### src/rtl/element_reader_pkg.sv
// Shared definitions for the element RAM word format and the read-back FSM.
// The writer side uses the same field positions.
package element_reader_pkg;

  localparam int NODE_A_MSB   = 31;
  localparam int NODE_A_LSB   = 27;
  localparam int NODE_B_MSB   = 26;
  localparam int NODE_B_LSB   = 22;
  localparam int TYPE_MSB     = 21;
  localparam int TYPE_LSB     = 20;
  localparam int EXP_SIGN_BIT = 19;
  localparam int EXP_MAG_MSB  = 18;
  localparam int EXP_MAG_LSB  = 10;
  localparam int VALUE_MSB    = 9;
  localparam int VALUE_LSB    = 0;

  typedef enum logic [1:0] {
    TYPE_VSRC    = 2'd0,
    TYPE_ISRC    = 2'd1,
    TYPE_RES     = 2'd2,
    TYPE_INVALID = 2'd3
  } elem_type_e;

  typedef enum logic [2:0] {
    ST_IDLE    = 3'd0,
    ST_FETCH   = 3'd1,
    ST_WAIT    = 3'd2,
    ST_PRESENT = 3'd3,
    ST_FINISH  = 3'd4
  } state_e;

endpackage

### src/rtl/element_unpack.sv
// Purely combinational slicer from a 32-bit element word to its typed fields.
// Also reused by the HEX browse display.
module element_unpack
  import element_reader_pkg::*;
(
  input  logic [31:0] word,
  output logic [4:0]  node_a,
  output logic [4:0]  node_b,
  output logic [1:0]  etype,
  output logic        exp_neg,
  output logic [8:0]  exp_mag,
  output logic [9:0]  value
);

  assign node_a  = word[NODE_A_MSB:NODE_A_LSB];
  assign node_b  = word[NODE_B_MSB:NODE_B_LSB];
  assign etype   = word[TYPE_MSB:TYPE_LSB];
  assign exp_neg = word[EXP_SIGN_BIT];
  assign exp_mag = word[EXP_MAG_MSB:EXP_MAG_LSB];
  assign value   = word[VALUE_MSB:VALUE_LSB];

endmodule

### src/rtl/element_reader.sv
// Walks entries 0..n-1 of the element RAM and presents each unpacked element
// on a valid/ready stream; pulses done once the last element is accepted.
module element_reader
  import element_reader_pkg::*;
#(
  parameter int RAM_LATENCY  = 1,
  parameter int MAX_ELEMENTS = 32
) (
  input  logic        clk,
  input  logic        reset,
  input  logic        start,
  input  logic [5:0]  element_count,
  output logic [4:0]  element_addr,
  input  logic [31:0] element_q,
  output logic        elem_valid,
  input  logic        elem_ready,
  output logic [4:0]  elem_index,
  output logic [1:0]  elem_type,
  output logic [9:0]  elem_value,
  output logic        elem_exp_neg,
  output logic [8:0]  elem_exp_mag,
  output logic [4:0]  node_a,
  output logic [4:0]  node_b,
  output logic        elem_invalid,
  output logic        busy,
  output logic        done
);

  localparam logic [5:0] MAX_N = 6'(MAX_ELEMENTS);
  localparam logic [1:0] LAT   = 2'(RAM_LATENCY);

  state_e     state_r;
  logic [4:0] idx_r;
  logic [5:0] n_r;
  logic [1:0] wait_cnt_r;

  logic [4:0] node_a_s;
  logic [4:0] node_b_s;
  logic [1:0] etype_s;
  logic       exp_neg_s;
  logic [8:0] exp_mag_s;
  logic [9:0] value_s;
  logic [5:0] count_clamped_s;
  logic       last_s;

  element_unpack u_unpack (
    .word    (element_q),
    .node_a  (node_a_s),
    .node_b  (node_b_s),
    .etype   (etype_s),
    .exp_neg (exp_neg_s),
    .exp_mag (exp_mag_s),
    .value   (value_s)
  );

  assign count_clamped_s = (element_count > MAX_N) ? MAX_N : element_count;
  assign last_s          = ({1'b0, idx_r} == (n_r - 6'd1));

  // Read-back FSM; every output is registered here so the stream fields only change on capture.
  always_ff @(posedge clk or posedge reset) begin
    if (reset) begin
      state_r      <= ST_IDLE;
      idx_r        <= 5'd0;
      n_r          <= 6'd0;
      wait_cnt_r   <= 2'd0;
      element_addr <= 5'd0;
      elem_valid   <= 1'b0;
      elem_index   <= 5'd0;
      elem_type    <= 2'd0;
      elem_value   <= 10'd0;
      elem_exp_neg <= 1'b0;
      elem_exp_mag <= 9'd0;
      node_a       <= 5'd0;
      node_b       <= 5'd0;
      elem_invalid <= 1'b0;
      busy         <= 1'b0;
      done         <= 1'b0;
    end else begin
      done <= 1'b0;
      case (state_r)
        ST_IDLE: begin
          if (start) begin
            n_r     <= count_clamped_s;
            idx_r   <= 5'd0;
            busy    <= 1'b1;
            state_r <= (count_clamped_s == 6'd0) ? ST_FINISH : ST_FETCH;
          end
        end
        ST_FETCH: begin
          element_addr <= idx_r;
          wait_cnt_r   <= LAT;
          state_r      <= ST_WAIT;
        end
        // The counter reaches zero on the edge where element_q reflects the new address.
        ST_WAIT: begin
          if (wait_cnt_r == 2'd0) begin
            node_a       <= node_a_s;
            node_b       <= node_b_s;
            elem_type    <= etype_s;
            elem_exp_neg <= exp_neg_s;
            elem_exp_mag <= exp_mag_s;
            elem_value   <= value_s;
            elem_index   <= idx_r;
            elem_invalid <= (etype_s == TYPE_INVALID);
            elem_valid   <= 1'b1;
            state_r      <= ST_PRESENT;
          end else begin
            wait_cnt_r <= wait_cnt_r - 2'd1;
          end
        end
        ST_PRESENT: begin
          if (elem_ready) begin
            elem_valid   <= 1'b0;
            elem_invalid <= 1'b0;
            if (last_s) begin
              state_r <= ST_FINISH;
            end else begin
              idx_r   <= idx_r + 5'd1;
              state_r <= ST_FETCH;
            end
          end
        end
        ST_FINISH: begin
          done    <= 1'b1;
          busy    <= 1'b0;
          state_r <= ST_IDLE;
        end
        default: begin
          state_r <= ST_IDLE;
        end
      endcase
    end
  end

endmodule

### config.mk
export PLATFORM = ihp-sg13g2
export DESIGN_NAME = element_reader
export DESIGN_NICKNAME = d
export VERILOG_FILES = /design/src/rtl/element_reader_pkg.sv /design/src/rtl/element_unpack.sv /design/src/rtl/element_reader.sv
export SDC_FILE = /design/constraint.sdc
export NUM_CORES = 1
export LEC_CHECK = 0
export BUFFER_PORTS_ARGS = -buffer_cell sg13g2_buf_2
export CAP_MARGIN = 30
export CORE_UTILIZATION = 47
export DETAILED_ROUTE_END_ITERATION = 8
export PLACE_DENSITY = 0.88
export SLEW_MARGIN = 0
export SYNTH_ARGS = -nofsm -noshare
export SYNTH_HDL_FRONTEND = slang
export SYNTH_HIERARCHICAL = 1
export SYNTH_SLANG_ARGS = --single-unit
### constraint.sdc
create_clock -name clk -period 1.6 [get_ports clk]
set_clock_uncertainty 0.05 [all_clocks]
set_input_delay 0.32 -clock clk [delete_from_list [all_inputs] [get_ports clk]]
set_output_delay 0.32 -clock clk [all_outputs]
set_load 0.01 [all_outputs]
==> results.md, run 1 <==
- Synth area leader: dfrbpq_1
- Final Max Slew Viols: 0
- Leakage: 321 nW
- Avg Vias per Cell: 5.81
- Initial Util: 0.486
- Tcrit/Tclk final: 0.866
- Hold depth: 3
- Inst Count DP: 327
- Vias in the first global route: 2090
- Later-pin clock latency in the skew report: 330 ps
- Share of post-route cells with drive strength above 1: 0.324
- Crit-path max cell delay: 230 ps
- I/O pin count: 88
- Slew margin rel.: 0.884
- DP Wirelength: 7260 um
- Most used cell, CP: nor4_2
- Failing checks: fanout limit
- Cell Chain, Critical Path: nor4_2 > and4_1 > nor4_2 > nor3_2 > nand4_1 > a21oi_1
- H-tree depth: 4
- Crit start category: flop
- Total track usage: 0.0668
- Setup Buffers After CTS: 0
- Slowest library cell on the worst path: nor3_2
- Average cell area after synthesis: 19.9 um^2
- Number of max-fanout violations in the final report: 1
- CTS buffer count: 17
- Power per cell area: 1020 mW/mm^2
- Drt pass-1 iters: 4
- Maximum clock frequency: 0.721 GHz
- Cells after Synth: 260
- Drt total wl: 9190 um
- Worst Path Max Fanout: 7
- Vias: 2010
- Die X: 140 um
- Syn Std Cell Area: 0.00517 mm^2
- Hold buffer count at cts: 0
- CTS Root Cell: buf_4
- Detail Route Antenna Nets: 0
- Post-route insts no fill: 346
- Top area cells in the synthesized netlist: dfrbpq_1, mux2_1, buf_1, nand2_1, o21ai_1
- GPL Wtd Cong: 0.496
- Min-delay src: element_count[4]
- First-pass GRT wire length: 14200 um
- Post-synthesis net count: 302
- R2R depth: 6
- CP arrival: 1530 ps
- Setup WS post-layout: 214 ps
- Synth warn: 4
- Synth unique cells: 29
- Drt initial violations: 115
- IO Port Bufs: 87
- Final setup vio count: 0
- Final Hold Fails: 0
- Initial antenna violation count: 0
- Layout area overhead: 20.1%
- Antenna Cells: 0
- Die Area: 0.0196 mm^2
- RR Startpoint: n_r[0]
- Post-Route Setup TNS: 0 ps
- Routed len/inst: 26.6 um
- Final #Nets: 388
- Place WS: 242 ps
- Fin util: 0.583
- Crit Reg-Reg Endpoint: state_r[2]
- Total gr overflow: 0
- Tap Cells: 0
- R2R setup slack: 210 ps
- Req. time, crit path: 1750 ps
- Max Cap Viol: 0
- Synth Register Bits: 62
- Sink Count: 62
- Unrepaired setup endpoints after global routing: no
- Worst-Margin Slew: 291 ps
- DRC: 0
- Final min period: 1390 ps
- CP bufs+invs: 0
- Status: finished, violations left
- Row cnt: 27
- Crit. End Element: flop
- Clock Path Buffers: 2
- Largest net degree at the start of global routing: 17
- Sequential share of the synthesized area: 0.588
- Synth top area share: 0.588
- VDD IR max: 0.0157 V
- Hold Path End: n_r[4]
- CTS tree: done
- Delay-heaviest family, CP: simple AND/OR/NAND/NOR gates
- HP Class: in2reg
- Crit Path Class: reg2reg
- Post-CTS sizing: 0
- Core ar.: 0.0106 mm^2
- Height of the die: 140 um
- Clk pin slew, worst setup/hold paths: 30 ps
==> routing by layer <==
metal / GRT usage / up-vias / wire (um)
Metal1: - / 1081 / -
Metal3: 0.106 / 23 / 4270
Metal5: 0 / - / 0
Metal2: 0.168 / 906 / 4810
Metal4: 0 / 0 / 111
==> where the power goes <==
group	switching, mW	internal (mW)	total, mW
registers	0.279	3.07	3.35
clock network	0.411	0.755	1.17
logic	0.845	0.962	1.81
==> logic make-up after synthesis <==
family,after synthesis,share of synthesized area
AO/OA/AOI/OAI,28,0.0527
XOR/XNOR,2,0.00562
buffers and inverters,50,0.0706
flip-flops,62,0.588
multiplexers,41,0.144
AND/OR/NAND/NOR,77,0.139
==> final cells by class <==
class                      count  area, um^2
clock inverter                 2        10.9
multi-input combinational    148        1760
sequential                    62        3040
timing repair buffer         109         953
inverter                       8        45.4
clock buffer                  17         392
fill                         549        4430
==> cell usage after synthesis <==
| master | number |
|---|---|
| nand3_1 | 5 |
| or4_1 | 1 |
| nor4_1 | 5 |
| nand3b_1 | 1 |
| a21oi_1 | 8 |
| dfrbpq_1 | 62 |
| nor3_2 | 1 |
| xor2_1 | 2 |
| nand4_1 | 2 |
| or3_2 | 1 |
| and4_1 | 2 |
| nand2_1 | 20 |
| nor2b_1 | 5 |
| and2_1 | 7 |
| inv_1 | 8 |
| a221oi_1 | 1 |
| mux2_1 | 41 |
| nor4_2 | 2 |
| a21oi_2 | 1 |
| buf_2 | 9 |
| o21ai_1 | 15 |
| a21o_1 | 1 |
| nor3_1 | 2 |
| nand2b_1 | 11 |
| a22oi_1 | 2 |
| or3_1 | 1 |
| or2_1 | 1 |
| buf_1 | 33 |
| nor2_1 | 10 |
==> cells in the final DEF, fill, tap and decap left out <==
master	instances
mux2_1	41
a22oi_1	2
buf_4	1
buf_2	89
inv_2	1
or4_1	1
nand3_1	5
or2_1	1
and2_1	7
nor2b_1	5
nor3_2	1
and4_1	2
buf_1	20
a21o_1	1
a21oi_2	1
nor2_1	10
dfrbpq_1	62
nor4_2	2
nand4_1	2
inv_1	9
o21ai_1	15
a221oi_1	1
xor2_1	2
buf_8	16
or3_2	1
a21oi_1	8
or3_1	1
nand2b_1	11
nand3b_1	1
nor4_1	5
nand2_1	20
nor3_1	2
==> registers in the layout, indices dropped and copies added (netlist names) <==
signal / flops
busy: 1
done: 1
elem_exp_mag: 9
elem_exp_neg: 1
elem_index: 5
elem_invalid: 1
elem_type: 2
elem_valid: 1
elem_value: 10
element_addr: 5
idx_r: 5
n_r: 6
node_a: 5
node_b: 5
state_r: 3
wait_cnt_r: 2
==> per-stage QoR <==
step,hold WS [ps],total power [mW],cell area [um^2]
final,116,6.32,6200
after global routing,83.9,6.66,6200
after CTS,109,6.37,6200
after detailed placement,228,5.19,5800
after global placement,223,5.11,5800
after floorplan,217,4.49,5170
==> how the worst max path moves through the flow <==
stage,startpoint,endpoint,slack (ps),cells past startpoint
after floorplan,n_r[0],state_r[2],400,6
after global placement,state_r[1],node_b[3],290,5
after detailed placement,n_r[0],state_r[2],240,6
after CTS,n_r[0],state_r[2],220,6
after global routing,n_r[0],state_r[2],70,6
final,n_r[0],state_r[2],210,6
==> tightest hold or removal path, delay by kind of cell <==
kind | cells | cell delay (ps)
AOI/OAI and AO/OA | 1 | 50
buffers and inverters | 1 | 60
and+or+nand+nor | 1 | 40
Note: power is estimated with default switching activity, not from simulation.
==> run 2: changes to the inputs <==
--- a/config.mk
+++ b/config.mk
@@ -7,9 +7,11 @@
 export LEC_CHECK = 0
 export BUFFER_PORTS_ARGS = -buffer_cell sg13g2_buf_2
 export CAP_MARGIN = 30
-export CORE_UTILIZATION = 47
+export CORE_UTILIZATION = 48
+export CTS_BUF_LIST = sg13g2_buf_4 sg13g2_buf_8
 export DETAILED_ROUTE_END_ITERATION = 8
-export PLACE_DENSITY = 0.88
+export HOLD_SLACK_MARGIN = 0.05
+export PLACE_DENSITY = 0.9
 export SLEW_MARGIN = 0
 export SYNTH_ARGS = -nofsm -noshare
 export SYNTH_HDL_FRONTEND = slang
==> results.md, run 2 (synthesis results as in run 1) <==
- Status: finished, violations left
- Failing checks: fanout limit
- Fin area: 0.00623 mm^2 (+0.47%)
- Drt total wl: 9870 um (+7.4%)
- Height of the die: 139 um (-0.78%)
- Initial Util: 0.490 (+0.00452)
- I/O pin count: 88 (unchanged)
- Int Power: 4.81 mW (+0.55%)
- Die X: 139 um (-0.78%)
- Vias: 2045 (+1.7%)
- CTS Root Cell: buf_4
- Total gr overflow: 0 (unchanged)
- Core ar.: 0.0105 mm^2 (-0.92%)
- CTS buffer count: 17 (unchanged)
- Area after DPL: 0.00583 mm^2 (+0.50%)
- CP arrival: 1510 ps (-20 ps)
- Number of max-fanout violations in the final report: 1 (unchanged)
- GPL Wtd Cong: 0.524 (+5.6%)
- Sink Count: 62 (unchanged)
- Slew margin rel.: 0.894 (+0.0105)
- Crit. End Element: flop
- Seq pwr share: 0.526 (-0.003)
- Largest registers: elem_value: 10 flops, elem_exp_mag: 9 flops, n_r: 6 flops
- Top reg by flops: elem_value
- P_sw: 1.57 mW (+2.2%)
- Leakage: 316 nW (-1.6%)
- Initial antenna violation count: 0 (unchanged)
- Clk pin slew, worst setup/hold paths: 30 ps (about the same)
- Commonest non-fill, non-tap cell in the layout: buf_2
- Drt pass-1 iters: 4 (unchanged)
- IO Port Bufs: 87 (unchanged)
- Detail Route Antenna Nets: 0 (unchanged)
- Clock Path Buffers: 2 (unchanged)
- Worst-Margin Slew: 265 ps (-26.3 ps)
- Final setup vio count: 0 (unchanged)
- CTS tree: done
- Final Hold Fails: 0 (unchanged)
- Later-pin clock latency in the skew report: 330 ps (about the same)
- Maximum clock frequency: 0.736 GHz (+2.1%)
- Delay-heaviest family, CP: simple AND/OR/NAND/NOR gates
- Slowest library cell on the worst path: nor3_2
- Crit start category: flop
- Post-Route Setup TNS: 0 ps (unchanged)
- Cell Chain, Critical Path: nor4_2 > and4_1 > nor4_2 > nor3_2 > nand4_1 > a21oi_1
- Max Cap Viol: 0 (unchanged)
- HP Class: in2reg
- Crit-path max cell delay: 230 ps (about the same)
- Vias in the first global route: 2120 (+1.4%)
- Row cnt: 27 (unchanged)
- Layout area overhead: 20.6%
- Final min period: 1360 ps (-28.2 ps)
- Hold depth: 3 (unchanged)
- DP Wirelength: 7710 um (+6.1%)
- Sw Ratio: 0.246 (+0.00309)
- H-tree depth: 4 (unchanged)
- Power per cell area: 1020 mW/mm^2 (+0.49%)
- Drt initial violations: 154 (+34%)
- Hold buffer count at cts: 0 (unchanged)
- Antenna Cells: 0 (unchanged)
- Fillcell total: 521 (-5.1%)
- R2R depth: 6 (unchanged)
- Hold Path End: n_r[0]
- Final #Nets: 388 (unchanged)
- Tcrit/Tclk final: 0.849 (-0.0176)
- Crit Path Class: reg2reg
- Crit Reg-Reg Endpoint: state_r[2]
- Post-CTS sizing: 0 (unchanged)
- DRC: 0 (unchanged)
- Tap Cells: 0 (unchanged)
- Most frequent cells in the layout: buf_2, dfrbpq_1, mux2_1
- Most used cell, CP: nor4_2
- First-pass GRT wire length: 14900 um (+5.2%)
- RR Startpoint: n_r[0]
- Avg Vias per Cell: 5.91 (+1.7%)
- Largest net degree at the start of global routing: 17 (unchanged)
- Worst Path Max Fanout: 7 (unchanged)
- WP depth: 6 (unchanged)
- Min-delay src: element_count[0]
- Comb power frac: 0.290 (+0.004)
- Share of post-route cells with drive strength above 1: 0.335 (+0.0116)
- Setup Buffers After CTS: 0 (unchanged)
- Unrepaired setup endpoints after global routing: no
- R2R setup slack: 240 ps (+30 ps)
- Routed len/inst: 28.5 um (+7.4%)
- Hold_ws: 121 ps (+4.89 ps)
- CP bufs+invs: 0 (unchanged)
- Req. time, crit path: 1750 ps (about the same)
- Die Area: 0.0192 mm^2 (-1.6%)
- Clock network power share: 0.184 (about the same)
- Total track usage: 0.0724 (+0.00561)
- Max FFs per register: 10 (unchanged)
- VDD IR max: 0.00595 V (-62%)
- Final Max Slew Viols: 0 (unchanged)
[run 2: changes by cell type in the layout (fill, tap and decap cells not counted)]
cell	change
buf_4	+4
buf_1	-4
[run 2: layout make-up]
type | count | area (um^2) | area share
clock buffers | 17 | 392 | 0.0629
clock inverters | 2 | 10.9 | 0.00175
inverters | 8 | 45.4 | 0.00728
multi-input cells | 148 | 1760 | 0.283
flip-flops and latches | 62 | 3040 | 0.487
repair buffers | 109 | 982 | 0.158
[run 2: tightest hold or removal path: cells and delay by family]
kind / cells / cell delay, ps
compound gates: 1 / 50
buf+inv: 1 / 60
simple gates: 1 / 40
[run 2: worst max-delay path by stage]
stage	startpoint	end
final	n_r[0]	state_r[2]
after global routing	n_r[1]	state_r[2]
after CTS	n_r[1]	state_r[2]
after detailed placement	n_r[1]	state_r[2]
after global placement	n_r[0]	state_r[2]
after floorplan	n_r[0]	state_r[2]
[run 2: per-stage QoR]
stage / total power [mW] / utilization / cells / setup WS (ps)
2_1_floorplan: 4.49 / - / 260 / 405
3_3_place_gp: 5.14 / 0.553 / 327 / 324
3_5_place_dp: 5.23 / 0.553 / 327 / 245
4_1_cts: 6.43 / 0.592 / 346 / 230
5_1_grt: 6.71 / 0.592 / 346 / 135
6_report: 6.38 / 0.592 / 346 / 242
[run 2: power groups by stage]
stage	combinational [mW]	sequential, mW	clock [mW]
finish	1.85	3.36	1.17
global route	2.02	3.42	1.27
CTS	1.87	3.36	1.20
detailed placement	1.85	3.38	0
global placement	1.79	3.34	0
floorplan	1.09	3.41	0
[run 2: routing by layer]
| layer | track usage | vias to the layer above | wire length [um] |
|---|---|---|---|
| Metal1 | - | 1082 | - |
| Metal5 | 0 | - | 0 |
| Metal2 | 0.183 | 918 | 5010 |
| Metal4 | 0 | 0 | 301 |
| Metal3 | 0.115 | 45 | 4560 |
==> run 3: changes to the inputs <==
==> constraint.sdc (replaced) <==
create_clock -name clk -period 1.2 [get_ports clk]
set_clock_uncertainty 0.05 [all_clocks]
set_input_delay 0.24 -clock clk [delete_from_list [all_inputs] [get_ports clk]]
set_output_delay 0.24 -clock clk [all_outputs]
set_load 0.01 [all_outputs]
==> results.md, run 3 (synthesis results as in run 1) <==
- Avg Vias per Cell: 5.73 (-3.1%)
- VDD IR max: 0.0120 V (+100%)
- First-pass GRT wire length: 15800 um (+5.8%)
- DRC: 0 (unchanged)
- Final Max Slew Viols: 0 (unchanged)
- Fillcell total: 438 (-16%)
- Clk pin slew, worst setup/hold paths: 30 ps (about the same)
- Number of max-fanout violations in the final report: 1 (unchanged)
- Height of the die: 139 um (unchanged)
- Share of post-route cells with drive strength above 1: 0.316 (-0.0192)
- Inst Count DP: 347 (+6.1%)
- Final setup vio count: 5 (+5)
- Post-Route Setup TNS: -140 ps (-140 ps)
- Die Area: 0.0192 mm^2 (unchanged)
- H-tree depth: 4 (unchanged)
- Worst Path Max Fanout: 7 (unchanged)
- Sink Count: 62 (unchanged)
- Slew margin rel.: 0.891 (-0.00314)
- Tap Cells: 0 (unchanged)
- Drt total wl: 11300 um (+14%)
- CTS tree: done
- Drt pass-1 iters: 4 (unchanged)
- Commonest non-fill, non-tap cell in the layout: buf_2
- Status: finished, violations left
- Final Hold Fails: 0 (unchanged)
- Crit. End Element: flop
- Min-delay src: element_q[0]
- Final min period: 1260 ps (-102 ps)
- RR Startpoint: n_r[2]
- Die X: 139 um (unchanged)
- Post-route insts no fill: 405 (+17%)
- Antenna Cells: 0 (unchanged)
- Largest net degree at the start of global routing: 17 (unchanged)
- DP Wirelength: 7680 um (-0.30%)
- HP Class: in2reg
- Failing checks: fanout limit, setup timing
- CP arrival: 1410 ps (-100 ps)
- Row cnt: 27 (unchanged)
- Initial Util: 0.490 (unchanged)
- Max Cap Viol: 0 (unchanged)
- Vias in the first global route: 2344 (+11%)
- Power per cell area: 1250 mW/mm^2 (+22%)
- Routed len/inst: 27.8 um (-2.4%)
- Leakage: 287 nW (-9.1%)
- Total gr overflow: 0 (unchanged)
- Maximum clock frequency: 0.796 GHz (+8.1%)
- Layout area overhead: 37.2%
- Core ar.: 0.0105 mm^2 (unchanged)
- Setup WS post-layout: -55.8 ps (-298 ps)
- I/O pin count: 88 (unchanged)
- Worst-Margin Slew: 273 ps (+7.87 ps)
- IO Port Bufs: 87 (unchanged)
- Crit Path Class: reg2reg
- Total track usage: 0.0747 (+0.00225)
- Most frequent cells in the layout: buf_2, dfrbpq_1, mux2_1
- Clock Path Buffers: 2 (unchanged)
- Top reg by flops: elem_value
- GPL Wtd Cong: 0.524 (about the same)
- Initial antenna violation count: 0 (unchanged)
- Area after DPL: 0.00604 mm^2 (+3.7%)
- Later-pin clock latency in the skew report: 330 ps (about the same)
- Fin util: 0.673 (+0.0815)
- Unrepaired setup endpoints after global routing: yes
- CTS buffer count: 17 (unchanged)
- Crit start category: flop
- Req. time, crit path: 1350 ps (-400 ps)
- Origin of the worst setup path: n_r[2]
- Vias: 2320 (+13%)
- Detail Route Antenna Nets: 0 (unchanged)
- Drt initial violations: 152 (-1.3%)
- Fin area: 0.00709 mm^2 (+14%)
- Tcrit/Tclk final: 1.05 (+0.198)
- Largest registers: elem_value: 10 flops, elem_exp_mag: 9 flops, n_r: 6 flops
- Final #Nets: 447 (+15%)
- Max FFs per register: 10 (unchanged)
- CTS Root Cell: buf_4
## run 3: final timing paths
check | end | slack [ps] | cells after the start
max | idx_r[0] | -60 | 7
min | elem_value[0] | 70 | 2
max reg2reg | idx_r[0] | -60 | 7
min reg2reg | elem_index[4] | 240 | 2
max in group asynchronous | elem_index[1] | 640 | 4
min in group asynchronous | elem_exp_mag[2] | 100 | 2
## run 3: cell type report
class | count | area, um^2 | area share
flip-flops and latches | 62 | 3040 | 0.429
repair buffers | 168 | 1810 | 0.255
multi-input cells | 148 | 1790 | 0.252
clock buffers | 17 | 392 | 0.0553
inverters | 8 | 45.4 | 0.00640
clock inverters | 2 | 10.9 | 0.00154
## run 3: critical path, stage by stage, from the launching register on
cell and delay (ps):
dfrbpq_2 190, nor4_2 190, and4_1 200, nor4_2 50, nor3_2 180, buf_1 120
nand2b_1 60, a22oi_1 80
## run 3: stage by stage
step	power, mW	hold WS [ps]	worst slack, ps
after CTS	8.80	50.5	-27.1
after global routing	9.31	51.8	-140
after detailed placement	7.13	227	-63.2
after floorplan	5.99	217	4.58
after global placement	7.03	225	-6.94
final	8.89	71.1	-55.8
## run 3: power by group
part           switching [mW]  internal (mW)
registers               0.348           4.09
clock network           0.567           1.01
logic                    1.31           1.56
total                    2.23           6.66
## run 3: what timing repair did
item                                   in CTS  in global routing
endpoints found under the hold margin      12                 22
resized for setup                           4                  4
hold buffers                               13                 22
setup endpoints to repair                  15                 38
cloned                                      0                  0
setup buffers                               3                  1
pin swaps                                   9                  3
## run 3: layer usage
metal	GRT usage	share of wire	wire length [um]	up-vias
Metal1	-	-	-	1201
Metal2	0.187	0.52	5900	1060
Metal3	0.120	0.44	5000	59
Metal4	0	0.033	375	0
Metal5	0	0	0	-
